## config.mk

```make
export PLATFORM = ihp-sg13g2
export DESIGN_NAME = dot_accum
export DESIGN_NICKNAME = d
export VERILOG_FILES = /design/src/rtl/dot_accum.sv
export SDC_FILE = /design/constraint.sdc
export NUM_CORES = 1
export LEC_CHECK = 0
export BUFFER_PORTS_ARGS = -buffer_cell sg13g2_buf_2
export CORE_ASPECT_RATIO = 1.4
export CORE_MARGIN = 24
export CORE_UTILIZATION = 40
export DETAILED_ROUTE_END_ITERATION = 16
export HOLD_SLACK_MARGIN = 0.08
export MAX_ROUTING_LAYER = Metal4
export PLACE_DENSITY = 0.57
export SETUP_SLACK_MARGIN = 0.4
export SYNTH_ARGS = -nofsm -noshare
export SYNTH_HDL_FRONTEND = slang
export SYNTH_SLANG_ARGS = --single-unit
```

## constraint.sdc

```tcl
create_clock -name clk -period 2.7 [get_ports clk]
set_input_delay 0 -clock clk [delete_from_list [all_inputs] [get_ports clk]]
set_output_delay 0 -clock clk [all_outputs]
set_load 0.01 [all_outputs]
```

## src/rtl/dot_accum.sv

```systemverilog
// Streaming dot-product accumulator: carry-save accumulation of product terms, one resolving add per result.
// Optional build macro DOT_ACCUM_SIGNED_EN: sign-extend two's-complement terms instead of zero-extending.
module dot_accum #(
  parameter int unsigned DATA_W = 16,
  parameter int unsigned ACC_W  = 20
) (
  input  logic              clk,
  input  logic              rst_n,
  input  logic              in_valid,
  output logic              in_ready,
  input  logic [DATA_W-1:0] in_data,
  input  logic              in_last,
  output logic              out_valid,
  input  logic              out_ready,
  output logic [ACC_W-1:0]  out_data
);

  localparam int unsigned EXT_W = ACC_W - DATA_W;

  typedef enum logic [1:0] {
    ACCUM   = 2'd0,
    RESOLVE = 2'd1,
    DONE    = 2'd2
  } state_t;

  state_t             state, state_n;
  logic [ACC_W-1:0]   sum_r, car_r;
  logic [ACC_W-1:0]   sum_n, car_n, out_data_n;
  logic               out_valid_n, in_ready_n;
  logic [ACC_W-1:0]   term, car_sh;

  // Term extension to accumulator width and carry vector weighted by 2 (MSB drops, mod 2^ACC_W)
  always_comb begin
`ifdef DOT_ACCUM_SIGNED_EN
    term = {{EXT_W{in_data[DATA_W-1]}}, in_data};
`else
    term = {{EXT_W{1'b0}}, in_data};
`endif
    car_sh = {car_r[ACC_W-2:0], 1'b0};
  end

  // Next-state and next-register values
  always_comb begin
    state_n     = state;
    sum_n       = sum_r;
    car_n       = car_r;
    out_data_n  = out_data;
    out_valid_n = out_valid;
    in_ready_n  = in_ready;
    unique case (state)
      ACCUM: begin
        if (in_valid) begin
          sum_n = sum_r ^ car_sh ^ term;
          car_n = (sum_r & car_sh) | (sum_r & term) | (car_sh & term);
          if (in_last) begin
            state_n    = RESOLVE;
            in_ready_n = 1'b0;
          end
        end
      end
      RESOLVE: begin
        out_data_n  = sum_r + car_sh;
        out_valid_n = 1'b1;
        state_n     = DONE;
      end
      DONE: begin
        if (out_ready) begin
          out_valid_n = 1'b0;
          sum_n       = '0;
          car_n       = '0;
          state_n     = ACCUM;
          in_ready_n  = 1'b1;
        end
      end
      default: begin
        state_n     = ACCUM;
        sum_n       = '0;
        car_n       = '0;
        out_valid_n = 1'b0;
        in_ready_n  = 1'b1;
      end
    endcase
  end

  always_ff @(posedge clk) begin
    if (!rst_n) begin
      state     <= ACCUM;
      sum_r     <= '0;
      car_r     <= '0;
      out_data  <= '0;
      out_valid <= 1'b0;
      in_ready  <= 1'b1;
    end else begin
      state     <= state_n;
      sum_r     <= sum_n;
      car_r     <= car_n;
      out_data  <= out_data_n;
      out_valid <= out_valid_n;
      in_ready  <= in_ready_n;
    end
  end

endmodule

```

# After elaboration in Yosys (flattened, before gate mapping)
# Index checks and enable logic that the tools add are counted.
# W data, S select, Z words.
dict set report word_totals {
  reg_bits 63
  latchBits 0
  ramBits 0
  rom_bits 0
  input_bits 21
  output_inout_bits 22
  word_cells 41
  mem_count 0
}
dict set report op_classes {
  n_addsub 1
  n_mul 0
  div_mod_pow 0
  n_lt_le_gt_ge 0
  n_eq_ne 5
  shift 0
  mux 15
  bitwise 9
  reduce_logical 5
}
# op n
set op_table {}
lappend op_table {{$pmux W20 S3} 1}
lappend op_table {{$pmux W19 S3} 1}
lappend op_table {{$mux W20} 2}
lappend op_table {{$and A19 B16 Y19} 2}
lappend op_table {{$or A19 B19 Y19} 2}
lappend op_table {{$add A20 B20 Y20} 1}
lappend op_table {{$xor A20 B16 Y20} 1}
lappend op_table {{$xor A20 B20 Y20} 1}
lappend op_table {{$and A19 B19 Y19} 1}
lappend op_table {{$mux W19} 1}
lappend op_table {{$mux W2} 3}
lappend op_table {{$ne A2 B2 Y1 const B} 3}
lappend op_table {{$pmux W1 S3} 2}
lappend op_table {{$pmux W2 S3} 1}
lappend op_table {{$reduce_and A3 Y1} 2}
lappend op_table {{$mux W1} 4}
lappend op_table {{$reduce_and A4 Y1} 1}
lappend op_table {{$eq A2 B1 Y1 const B} 1}
lappend op_table {{$eq A2 B2 Y1 const B} 1}
lappend op_table {{$logic_not A2 Y1} 1}
lappend op_table {{$not A1 Y1} 2}
lappend op_table {{$reduce_and A2 Y1} 1}

# Depth between registers and ports, before layout
# Gate-level depths: netlist (run 1).
dict set report logic_depth {
  word_depth 5
  depth_mapped 13
  depth_no_buf 10
}

# Worst setup path after synthesis (run 1)
# No wires, ideal clock.
dict set report synth_timing {
  path_type {register to register}
  startpoint {register sum_r[1]}
  endpoint {register out_data[14]}
  setup_ns 0.126
  arrival_time_ns 1.596
  slack_ns 0.978
  path_stages_with_launch 13
  n_path_buf 2
  synth_period_minus_slack_ns 1.722
  cell_sequence {dfrbpq_1 buf_16 a22oi_1 o21ai_1 buf_4 a21oi_2 a221oi_1 a221oi_1 o21ai_1 a21oi_2 o21ai_1 nand3_1 a21oi_1}
}
dict set report synth_via {
  elab_chain_len 1
}
# item line
set synth_lines {}
lappend synth_lines {{from (decl)} 27} ;# logic [ACC_W-1:0] sum_r, car_r;
lappend synth_lines {{from (signal assigned)} 95} ;# sum_r <= sum_n;
lappend synth_lines {{$add A20 B20 Y20} 62} ;# out_data_n = sum_r + car_sh;
lappend synth_lines {{to (signal assigned)} 97} ;# out_data <= out_data_n;
lappend synth_lines {{to (decl)} 15} ;# output logic [ACC_W-1:0] out_data
# Every way passes these cells.
# A chain may end at the register's enable or synchronous reset.

# Worst setup path in the final report (run 1)
dict set report layout_timing {
  startpoint {register state[0]}
  endpoint {register sum_r[15]}
}
dict set report layout_via {
  elab_chain_len 3
  elab_cells_between_ends 8
  cone_classes {eq/ne (4); mux (1); bitwise (1); reduce/logical (2)}
}
# item line
set layout_lines {}
lappend layout_lines {{from (decl)} 26} ;# state_t state, state_n;
lappend layout_lines {{from (signal assigned)} 94} ;# state <= state_n;
lappend layout_lines {{$eq A2 B2 Y1 (tied with other cells)} 50} ;# unique case (state)
lappend layout_lines {{$ne A2 B2 Y1 (no source line) / $not A1 Y1 (equally long branches)} n/a}
lappend layout_lines {{$reduce_and A3 Y1 (no source line)} n/a}
# Several ways; a longest one is shown, not always the timed one.

==> results.cfg, run 1 <==
[run_status]
status = complete, but fails checks
violations = max-fanout violations

[floorplan]
die-area_um2 = 34900
core_um2 = 18500
die_x_um = 165
num_io_pins = 43
num_rows = 42
start_util_pct = 41.3
tap_cells = 0
die_h_um = 212

[global_routing]
grt_first_pass_wirelength_um = 23800
gr-usage-metal4_pct = 0
grt-busiest-layer = Metal2
gr-usage-metal2_pct = 15.6
grt_pass1_vias = 3821
grtUsageTotal_pct = 8.22
gr-usage-metal3_pct = 8.93
antenna_found_initial = 0
grt_start_max_net_pins = 17
globalRouteOverflowTotal = 0

[pwr]
power_density_nw_per_um2 = 298
leakage_nw = 621
finalPower_mw = 2.77
vdd_drop_max_mv = 4.34

[sta]
finalHoldViolations = 0
rsz0062_at_grt = no
whs_ns = 0.114
period_share_pct = 74.2
drv_fanout = 1
slew_violations = 0
setup_viol = 0
relSlewSlack_pct = 84.3
fin_crit_ns = 2.00
tightest_slew_ns = 0.393
fin_worst_skew_ns = 0.0122
fmax_ghz = 0.499
setup_tns_ns = 0

[yosys]
yosys.area.top_type = dfrbpq_1
synth_top_area_share_pct = 40.4
ys_top_cells_by_count = 73 x a21oi_1, 63 x dfrbpq_1, 60 x nor2_1
ys_ff_latch = 63
yosysSeqAreaShare_pct = 40.4
syn_area_per_cell_um2 = 14.2
synth_ff_type = dfrbpq_1
netlist_instances = 538
synth_area_leaders = dfrbpq_1 40%, a21oi_1 8.7%, o21ai_1 6.8%, nor2_1 5.7%, nand2_1 5.4%
yosysWarningCount = 1
synth_cell_types = 33
syn_area_um2 = 7650
yosysMostFrequentCell = a21oi_1

[hold_path]
hold_class = in2reg

[clock_tree]
cts-root-buf = buf_8
cts_tree = built
cts_sinks = 63
cts_buffer_depth = 2
numCtsBuffers = 17
clock_latency_ns = 0.30
cts.repair.resized = 0
htreeDepth = 4
clk_pin_slew_worst_paths_ns = 0.03

[placement]
port_buffers = 42
gp_congestion = 0.593
hpwl_um = 11300

[final_layout]
nNetsFinal = 682
multi_input_area_um2 = 3890
fillers = 1128
regArea_um2 = 3090
layout-drive-gt1-share_pct = 9.70
n_antenna_cell = 0
syn_to_final_growth_pct = 21.5

[detailed_routing]
route.detailed.drc = 0
viasPerCell = 5.83
drt_iter0_markers = 190
antenna_left = 0
drt-total-wl_um = 14800
wl_per_cell_um = 22.4
vias = 3846
dr.pass1.iters = 5

[critical_path]
crit_chain = nor2_1, nand2_1, nor2_1, o21ai_1, dlygate4sd3_1, a21oi_1, dlygate4sd3_1
reg2regPathDepth = 7
r2r-end = sum_r[15]$_SDFFE_PN0P_
startpoint = state[0]$_SDFFE_PN0P_
crit_buf_inv = 2
worstPathArrival_ns = 2.19
worstReg2RegStart = state[0]$_SDFFE_PN0P_
rrSetupSlack_ns = 0.70
end_kind = flop
crit_family = buffers and inverters
cp_max_fo = 8
slowest_delay_ns = 0.39
critPathLaunchType = flop
critPathSlowestCell = dlygate4sd3_1
crit_path_end = sum_r[15]$_SDFFE_PN0P_
worstPathRequired_ns = 2.88
worst-setup-path-type = reg2reg
crit_cells = 7

[run]
drv_cap = 0
routing by layer:
layer	part of all wire, %	wire, um
Metal2	57	8490
Metal3	40	5990
Metal4	2.2	322
Metal5	0	0
worst min path at each step:
stage             start                    end  slack, ns  depth (start not counted)
6_report       in_valid  sum_r[0]$_SDFFE_PN0P_       0.11                          4
5_1_grt        in_valid  sum_r[0]$_SDFFE_PN0P_       0.12                          4
4_1_cts        in_valid  sum_r[0]$_SDFFE_PN0P_       0.11                          4
3_5_place_dp    in_last  state[0]$_SDFFE_PN0P_       0.18                          2
3_3_place_gp    in_last  state[0]$_SDFFE_PN0P_       0.18                          2
2_1_floorplan  in_valid  state[0]$_SDFFE_PN0P_       0.09                          1
metrics by stage:
stage	worst slack, ns	cell area (um2)	cells	util (%)
after CTS	0.632	9260	656	50.0
after detailed placement	0.674	8120	615	43.9
final	0.697	9290	660	50.1
after floorplan	0.978	8100	600	-
after global placement	0.758	8120	615	43.9
after global routing	0.460	9290	660	50.1
cells by family after synthesis:
family | after synthesis | synth area share, %
AND/OR/NAND/NOR | 188 | 20.8
XOR/XNOR | 46 | 8.73
AO/OA/AOI/OAI | 166 | 21.1
flip-flops | 63 | 40.4
multiplexers | 1 | 0.237
buffers and inverters | 73 | 8.71
other | 1 | 0.0949
layout by cell type (no fill, tap or decap):
cell and count:
nand4_1 5, dfrbpq_1 63, a221oi_1 5, nand3b_1 14, tiehi 63, xnor2_1 21
nand2b_1 2, or2_1 7, or2_2 1, mux2_1 1, dlygate4sd3_1 23, nor3_1 11
and2_1 5, inv_1 12, buf_16 16, nand3_1 13, a21o_1 6, a21o_2 1
a21oi_2 2, a21oi_1 73, nor2_1 60, buf_1 38, nor2b_1 5, and4_1 2
nand2_1 57, or4_1 1, buf_2 43, buf_8 1, o21ai_1 57, or3_1 3
xor2_1 25, and3_1 2, a22oi_1 22
report_power, final:
group	switching, mW	total, mW	internal [mW]
logic	0.123	0.212	0.0888
clock network	0.341	1.23	0.886
registers	0.0273	1.33	1.30
tightest hold or removal path, cell delays in order:
cell     delay [ns]
buf_2          0.08
and2_1         0.17
a22oi_1        0.09
nor2_1         0.04
registers in the layout, indices dropped and copies added (netlist names):
register   flops
out_data      20
state          2
car_r         19
in_ready       1
sum_r         20
out_valid      1
cell type report:
type                       instances  area share (%)
clock inverter                     1          0.0586
multi-input combinational        401            41.9
timing repair buffer             104            11.2
tie                               63            4.92
sequential                        63            33.2
inverter                          11           0.645
clock buffer                      17            8.07
timing repair:
action,in CTS,in global routing
endpoints found under the setup margin,0,1
setup buffers,0,4
hold buffers,23,0
endpoints found under the hold margin,40,0
No activity file was read; power rests on OpenSTA's default activity.
==> inputs of run 2 (changes only) <==
- clock period: 2.7 -> 1.9 ns (I/O delays scaled with it)
==> run 2 against run 1 <==
Net effect: the run still ends with max-fanout violations unresolved; die area unchanged; combinational power rose by 52%; via count rose by 6.6%; largest cell class unchanged; largest power group unchanged.
==> results.cfg, run 2 (synthesis results as in run 1) <==
[final_layout]
nNetsFinal = 728
reg_top3 = out_data x20, sum_r x20, car_r x19
n_antenna_cell = 0
syn_to_final_growth_pct = 28.6
stdcell_count = 720
final_common_cell = buf_1
layout-drive-gt1-share_pct = 14.2
final_core_util_pct = 53.1
most-common-layout-cells = 82 x buf_1, 66 x a21oi_1, 63 x tiehi

[global_routing]
antenna_found_initial = 0
grt_first_pass_wirelength_um = 25500
globalRouteOverflowTotal = 0
grtUsageTotal_pct = 8.84
grt_start_max_net_pins = 17
grt_pass1_vias = 4003

[detailed_routing]
drt_iter0_markers = 247
wl_per_cell_um = 22.4
wl_metal3_um = 6180
viasPerCell = 5.69
antenna_left = 0
drt-total-wl_um = 16100
route.metal4.wl_um = 750
wl_metal2_um = 9200
vias = 4098
route.detailed.drc = 0
dr.pass1.iters = 4

[clock_tree]
cts_sinks = 63
cts-root-buf = buf_8
numCtsBuffers = 17
cts_tree = built
cts_buffer_depth = 2
clock_latency_ns = 0.30
htreeDepth = 4
clk_pin_slew_worst_paths_ns = 0.03

[floorplan]
tap_cells = 0
die_h_um = 212
die-area_um2 = 34900
num_io_pins = 43
num_rows = 42
core_um2 = 18500
start_util_pct = 41.3
die_x_um = 165

[critical_path]
crit_chain = a22oi_1, o21ai_1, buf_2, a21oi_2, a221oi_1, a221oi_1, buf_2, buf_1, nor2b_2, a221oi_1, or3_1, a21o_1, a21oi_2
critPathLaunchType = flop
cp_max_fo = 3
end_kind = flop
worst-setup-path-type = reg2reg
slowest_delay_ns = 0.20
worstPathRequired_ns = 2.07
cp_common_cell = a221oi_1
critPathSlowestCell = a221oi_1
worstPathArrival_ns = 1.94
crit_family = compound AO/OA/AOI/OAI gates
crit_buf_inv = 3

[sta]
drv_fanout = 1
fmax_ghz = 0.566
whs_ns = 0.105
setup_viol = 0
rsz0062_at_grt = yes
fin_worst_skew_ns = 0.00298
slew_violations = 0
finalHoldViolations = 0
setup_tns_ns = 0
tightest_slew_ns = 0.319
finalWorstSetupSlack_ns = 0.132
relSlewSlack_pct = 87.3
period_share_pct = 93.1
fin_crit_ns = 1.77

[placement]
hpwl_um = 11700
port_buffers = 42
gp_congestion = 0.583
place_ws_ns = 0.00680
placed_cells = 628

[run_status]
violations = max-fanout violations
status = complete, but fails checks

[pwr]
leakage_nw = 598
power_density_nw_per_um2 = 415
vdd_drop_max_mv = 6.96

[run]
drv_cap = 0

[hold_path]
hold_class = in2reg
-- run 2: worst min-delay path, delay by kind of cell --
kind	cells	cell delay, ns
AND/OR/NAND/NOR	2	0.22
buffers and inverters	1	0.08
AO/OA/AOI/OAI	1	0.05
-- run 2: final timing paths --
path / from / endpoint / slack, ns / cells past startpoint
worst max-delay path: sum_r[1]$_SDFFE_PN0P_ / out_data[11]$_SDFFE_PN0P_ / 0.13 / 13
worst min-delay path: in_valid / sum_r[4]$_SDFFE_PN0P_ / 0.11 / 4
worst max register to register: sum_r[1]$_SDFFE_PN0P_ / out_data[11]$_SDFFE_PN0P_ / 0.13 / 13
worst min register to register: out_data[3]$_SDFFE_PN0P_ / out_data[3]$_SDFFE_PN0P_ / 0.29 / 2
-- run 2: through the flow --
| step | cell area [um2] | total power [mW] |
|---|---|---|
| 3_3_place_gp | 8240 | 2.18 |
| 2_1_floorplan | 8110 | 2.11 |
| 4_1_cts | 9710 | 4.10 |
| 5_1_grt | 9830 | 4.21 |
| 6_report | 9830 | 4.08 |
| 3_5_place_dp | 8240 | 2.18 |
-- run 2: timing repair --
item                                   CTS  global route
hold buffers                            22             0
setup buffers                           29             9
endpoints found under the hold margin   39             0
gates resized for setup                 11            20
setup endpoints to repair               13            16
pin swaps                               25            23
cloned                                   0             0
-- run 2: layout make-up --
| class | instances | area [um2] |
|---|---|---|
| clock buffer | 31 | 851 |
| clock inverter | 1 | 5.44 |
| fill | 1068 | 8690 |
| inverter | 11 | 59.9 |
| multi-input combinational | 401 | 3960 |
| sequential | 63 | 3100 |
| tie | 63 | 457 |
| timing repair buffer | 150 | 1400 |
-- run 2: layer usage --
layer	GRT usage (%)	share of wire [%]
Metal4	0.165	4.7
Metal2	17.5	57
Metal5	-	0
Metal3	8.87	38
-- run 2: report_power, final --
group / internal, mW / switching, mW
combinational: 0.135 / 0.187
sequential: 1.85 / 0.0385
clock: 1.34 / 0.520
total: 3.33 / 0.745
==> inputs of run 3 (changes only) <==
- BUFFER_PORTS_ARGS: -buffer_cell sg13g2_buf_2 -> -buffer_cell sg13g2_buf_4
- CORE_MARGIN: 24 -> 22
- PLACE_DENSITY: 0.57 -> 0.65
==> run 3 against run 2 <==
Net effect: the flow still finishes with violations (max-fanout violations); sequential power about the same; sequential cell count unchanged; sequential share of layout area is 0.24 points lower; maximum frequency is 2.3% lower; first-iteration DRC count shrank 7.7%; power rose by 0.12%; clock skew increased by 0.00076 ns; via count fell by 1.7%; global-route usage increased by 0.36 points; worst setup slack worse by 0.042 ns; critical endpoint unchanged; largest power group unchanged; highest routed layer unchanged.
==> results.cfg, run 3 (synthesis results as in run 1) <==
[detailed_routing]
drt-total-wl_um = 15600
route.metal4.wl_um = 768
viasPerCell = 5.74
antenna_left = 0
route.detailed.drc = 0
dr.pass1.iters = 4
wl_per_cell_um = 22.2
wl_metal2_um = 8660
vias = 4028
drt_iter0_markers = 228
wl_metal3_um = 6160

[placement]
port_buffers = 42
gp_congestion = 0.639
hpwl_um = 11700

[sta]
setup_viol = 0
fin_worst_skew_ns = 0.00375
relSlewSlack_pct = 86.1
drv_fanout = 1
period_share_pct = 95.3
finalHoldViolations = 0
slew_violations = 0
tightest_slew_ns = 0.347
rsz0062_at_grt = yes
fin_crit_ns = 1.81
setup_tns_ns = 0
fmax_ghz = 0.552

[hold_path]
holdPathEnd = car_r[0]$_SDFFE_PN0P_
hold_class = in2reg
holdPathStages = 4
worstHoldStart = in_data[0]

[floorplan]
die_x_um = 161
start_util_pct = 40.3
num_io_pins = 43
tap_cells = 0
core_um2 = 19000
die-area_um2 = 33400
die_h_um = 208
num_rows = 43

[clock_tree]
htreeDepth = 4
cts_buffer_depth = 2
clk_pin_slew_worst_paths_ns = 0.03
clock_latency_ns = 0.29
cts-root-buf = buf_8
cts_sinks = 63
numCtsBuffers = 17
cts_tree = built

[final_layout]
nNetsFinal = 710
n_antenna_cell = 0
reg_top3 = out_data x20, sum_r x20, car_r x19
regArea_um2 = 3100
final_common_cell = buf_1
multi_input_area_um2 = 3960
syn_to_final_growth_pct = 29.6
layout-drive-gt1-share_pct = 13.1
fillers = 1100
most-common-layout-cells = 72 x buf_1, 66 x a21oi_1, 63 x tiehi

[critical_path]
worst-setup-path-type = reg2reg
worstReg2RegStart = sum_r[2]$_SDFFE_PN0P_
worstPathArrival_ns = 1.97
end_kind = flop
r2r-end = out_data[11]$_SDFFE_PN0P_
cp_max_fo = 3
critPathLaunchType = flop
worstPathRequired_ns = 2.06
reg2regPathDepth = 13
rrSetupSlack_ns = 0.09

[run_status]
violations = max-fanout violations
status = complete, but fails checks

[pwr]
power_density_nw_per_um2 = 412
seqPwrFrac_pct = 46.3
vdd_drop_max_mv = 8.33
pwr-share-comb_pct = 8.1
p_int_mw = 3.34
p_switching_mw = 0.741
finalPower_mw = 4.08
leakage_nw = 624
swShare_pct = 18.2
power.share.clock_pct = 45.6

[run]
drv_cap = 0

[global_routing]
globalRouteOverflowTotal = 0
antenna_found_initial = 0
grtUsageTotal_pct = 9.20
grt_first_pass_wirelength_um = 25000
grt_pass1_vias = 3989
grt_start_max_net_pins = 17
run 3: changes by cell type in the layout (fill, tap and decap cells not counted):
cell,change
buf_2,-50
buf_4,+42
buf_1,-10
nand2_1,+2
nand2_2,-2
nor2_1,-1
nor2_2,+1
nor2b_1,+1
nor2b_2,-1
run 3: layout make-up:
type / count / area share [%]
multi-input cells: 401 / 39.9
flip-flops and latches: 63 / 31.2
inverters: 11 / 0.604
clock inverters: 1 / 0.0549
tie cells: 63 / 4.62
repair buffers: 132 / 14.9
clock buffers: 31 / 8.59
run 3: critical path: stages (launching register included):
cell and delay (ns):
dfrbpq_2 0.20, a22oi_1 0.08, o21ai_1 0.21, buf_2 0.15
a21oi_2 0.06, a221oi_1 0.14, a221oi_1 0.15, buf_2 0.12
nor2b_1 0.11, a221oi_1 0.06, buf_2 0.11, or3_1 0.13
a21o_1 0.12, a21oi_1 0.06
run 3: what timing repair did:
| action | in CTS | in global routing |
|---|---|---|
| setup buffers | 14 | 7 |
| hold endpoints to repair | 40 | 0 |
| hold buffers | 22 | 0 |
| gates resized for setup | 13 | 9 |
| pin swaps | 18 | 15 |
| endpoints found under the setup margin | 13 | 13 |
run 3: power groups by stage:
stage / Sequential [mW] / Clock [mW] / Combinational [mW]
finish: 1.89 / 1.86 / 0.329
global route: 1.90 / 1.95 / 0.365
CTS: 1.89 / 1.89 / 0.325
detailed placement: 1.91 / 0 / 0.287
global placement: 1.90 / 0 / 0.280
floorplan: 1.88 / 0 / 0.228
run 3: how the worst max path moves through the flow:
stage	startpoint	end	slack [ns]	depth (start not counted)
finish	sum_r[2]$_SDFFE_PN0P_	out_data[11]$_SDFFE_PN0P_	0.09	13
global route	sum_r[1]$_SDFFE_PN0P_	out_data[18]$_SDFFE_PN0P_	0.00008	13
CTS	sum_r[2]$_SDFFE_PN0P_	out_data[12]$_SDFFE_PN0P_	0.18	12
detailed placement	sum_r[2]$_SDFFE_PN0P_	out_data[12]$_SDFFE_PN0P_	0.08	11
global placement	sum_r[2]$_SDFFE_PN0P_	out_data[12]$_SDFFE_PN0P_	0.17	11
floorplan	sum_r[1]$_SDFFE_PN0P_	out_data[12]$_SDFFE_PN0P_	0.21	12
run 3: per-layer routing:
layer | GRT usage (%) | share of wire (%)
Metal5 | - | 0
Metal4 | 0.139 | 4.9
Metal3 | 9.34 | 40
Metal2 | 18.1 | 56
run 3: stage by stage:
step | hold slack, ns | worst slack, ns | instance area (um2) | util (%) | std cells
after global routing | 0.278 | 0.0000784 | 9910 | 52.3 | 702
final | 0.291 | 0.0900 | 9910 | 52.3 | 702
after floorplan | 0.0938 | 0.208 | 8110 | - | 600
after global placement | 0.171 | 0.170 | 8460 | 44.6 | 627
after detailed placement | 0.171 | 0.0791 | 8460 | 44.6 | 627
after CTS | 0.277 | 0.179 | 9810 | 51.8 | 695
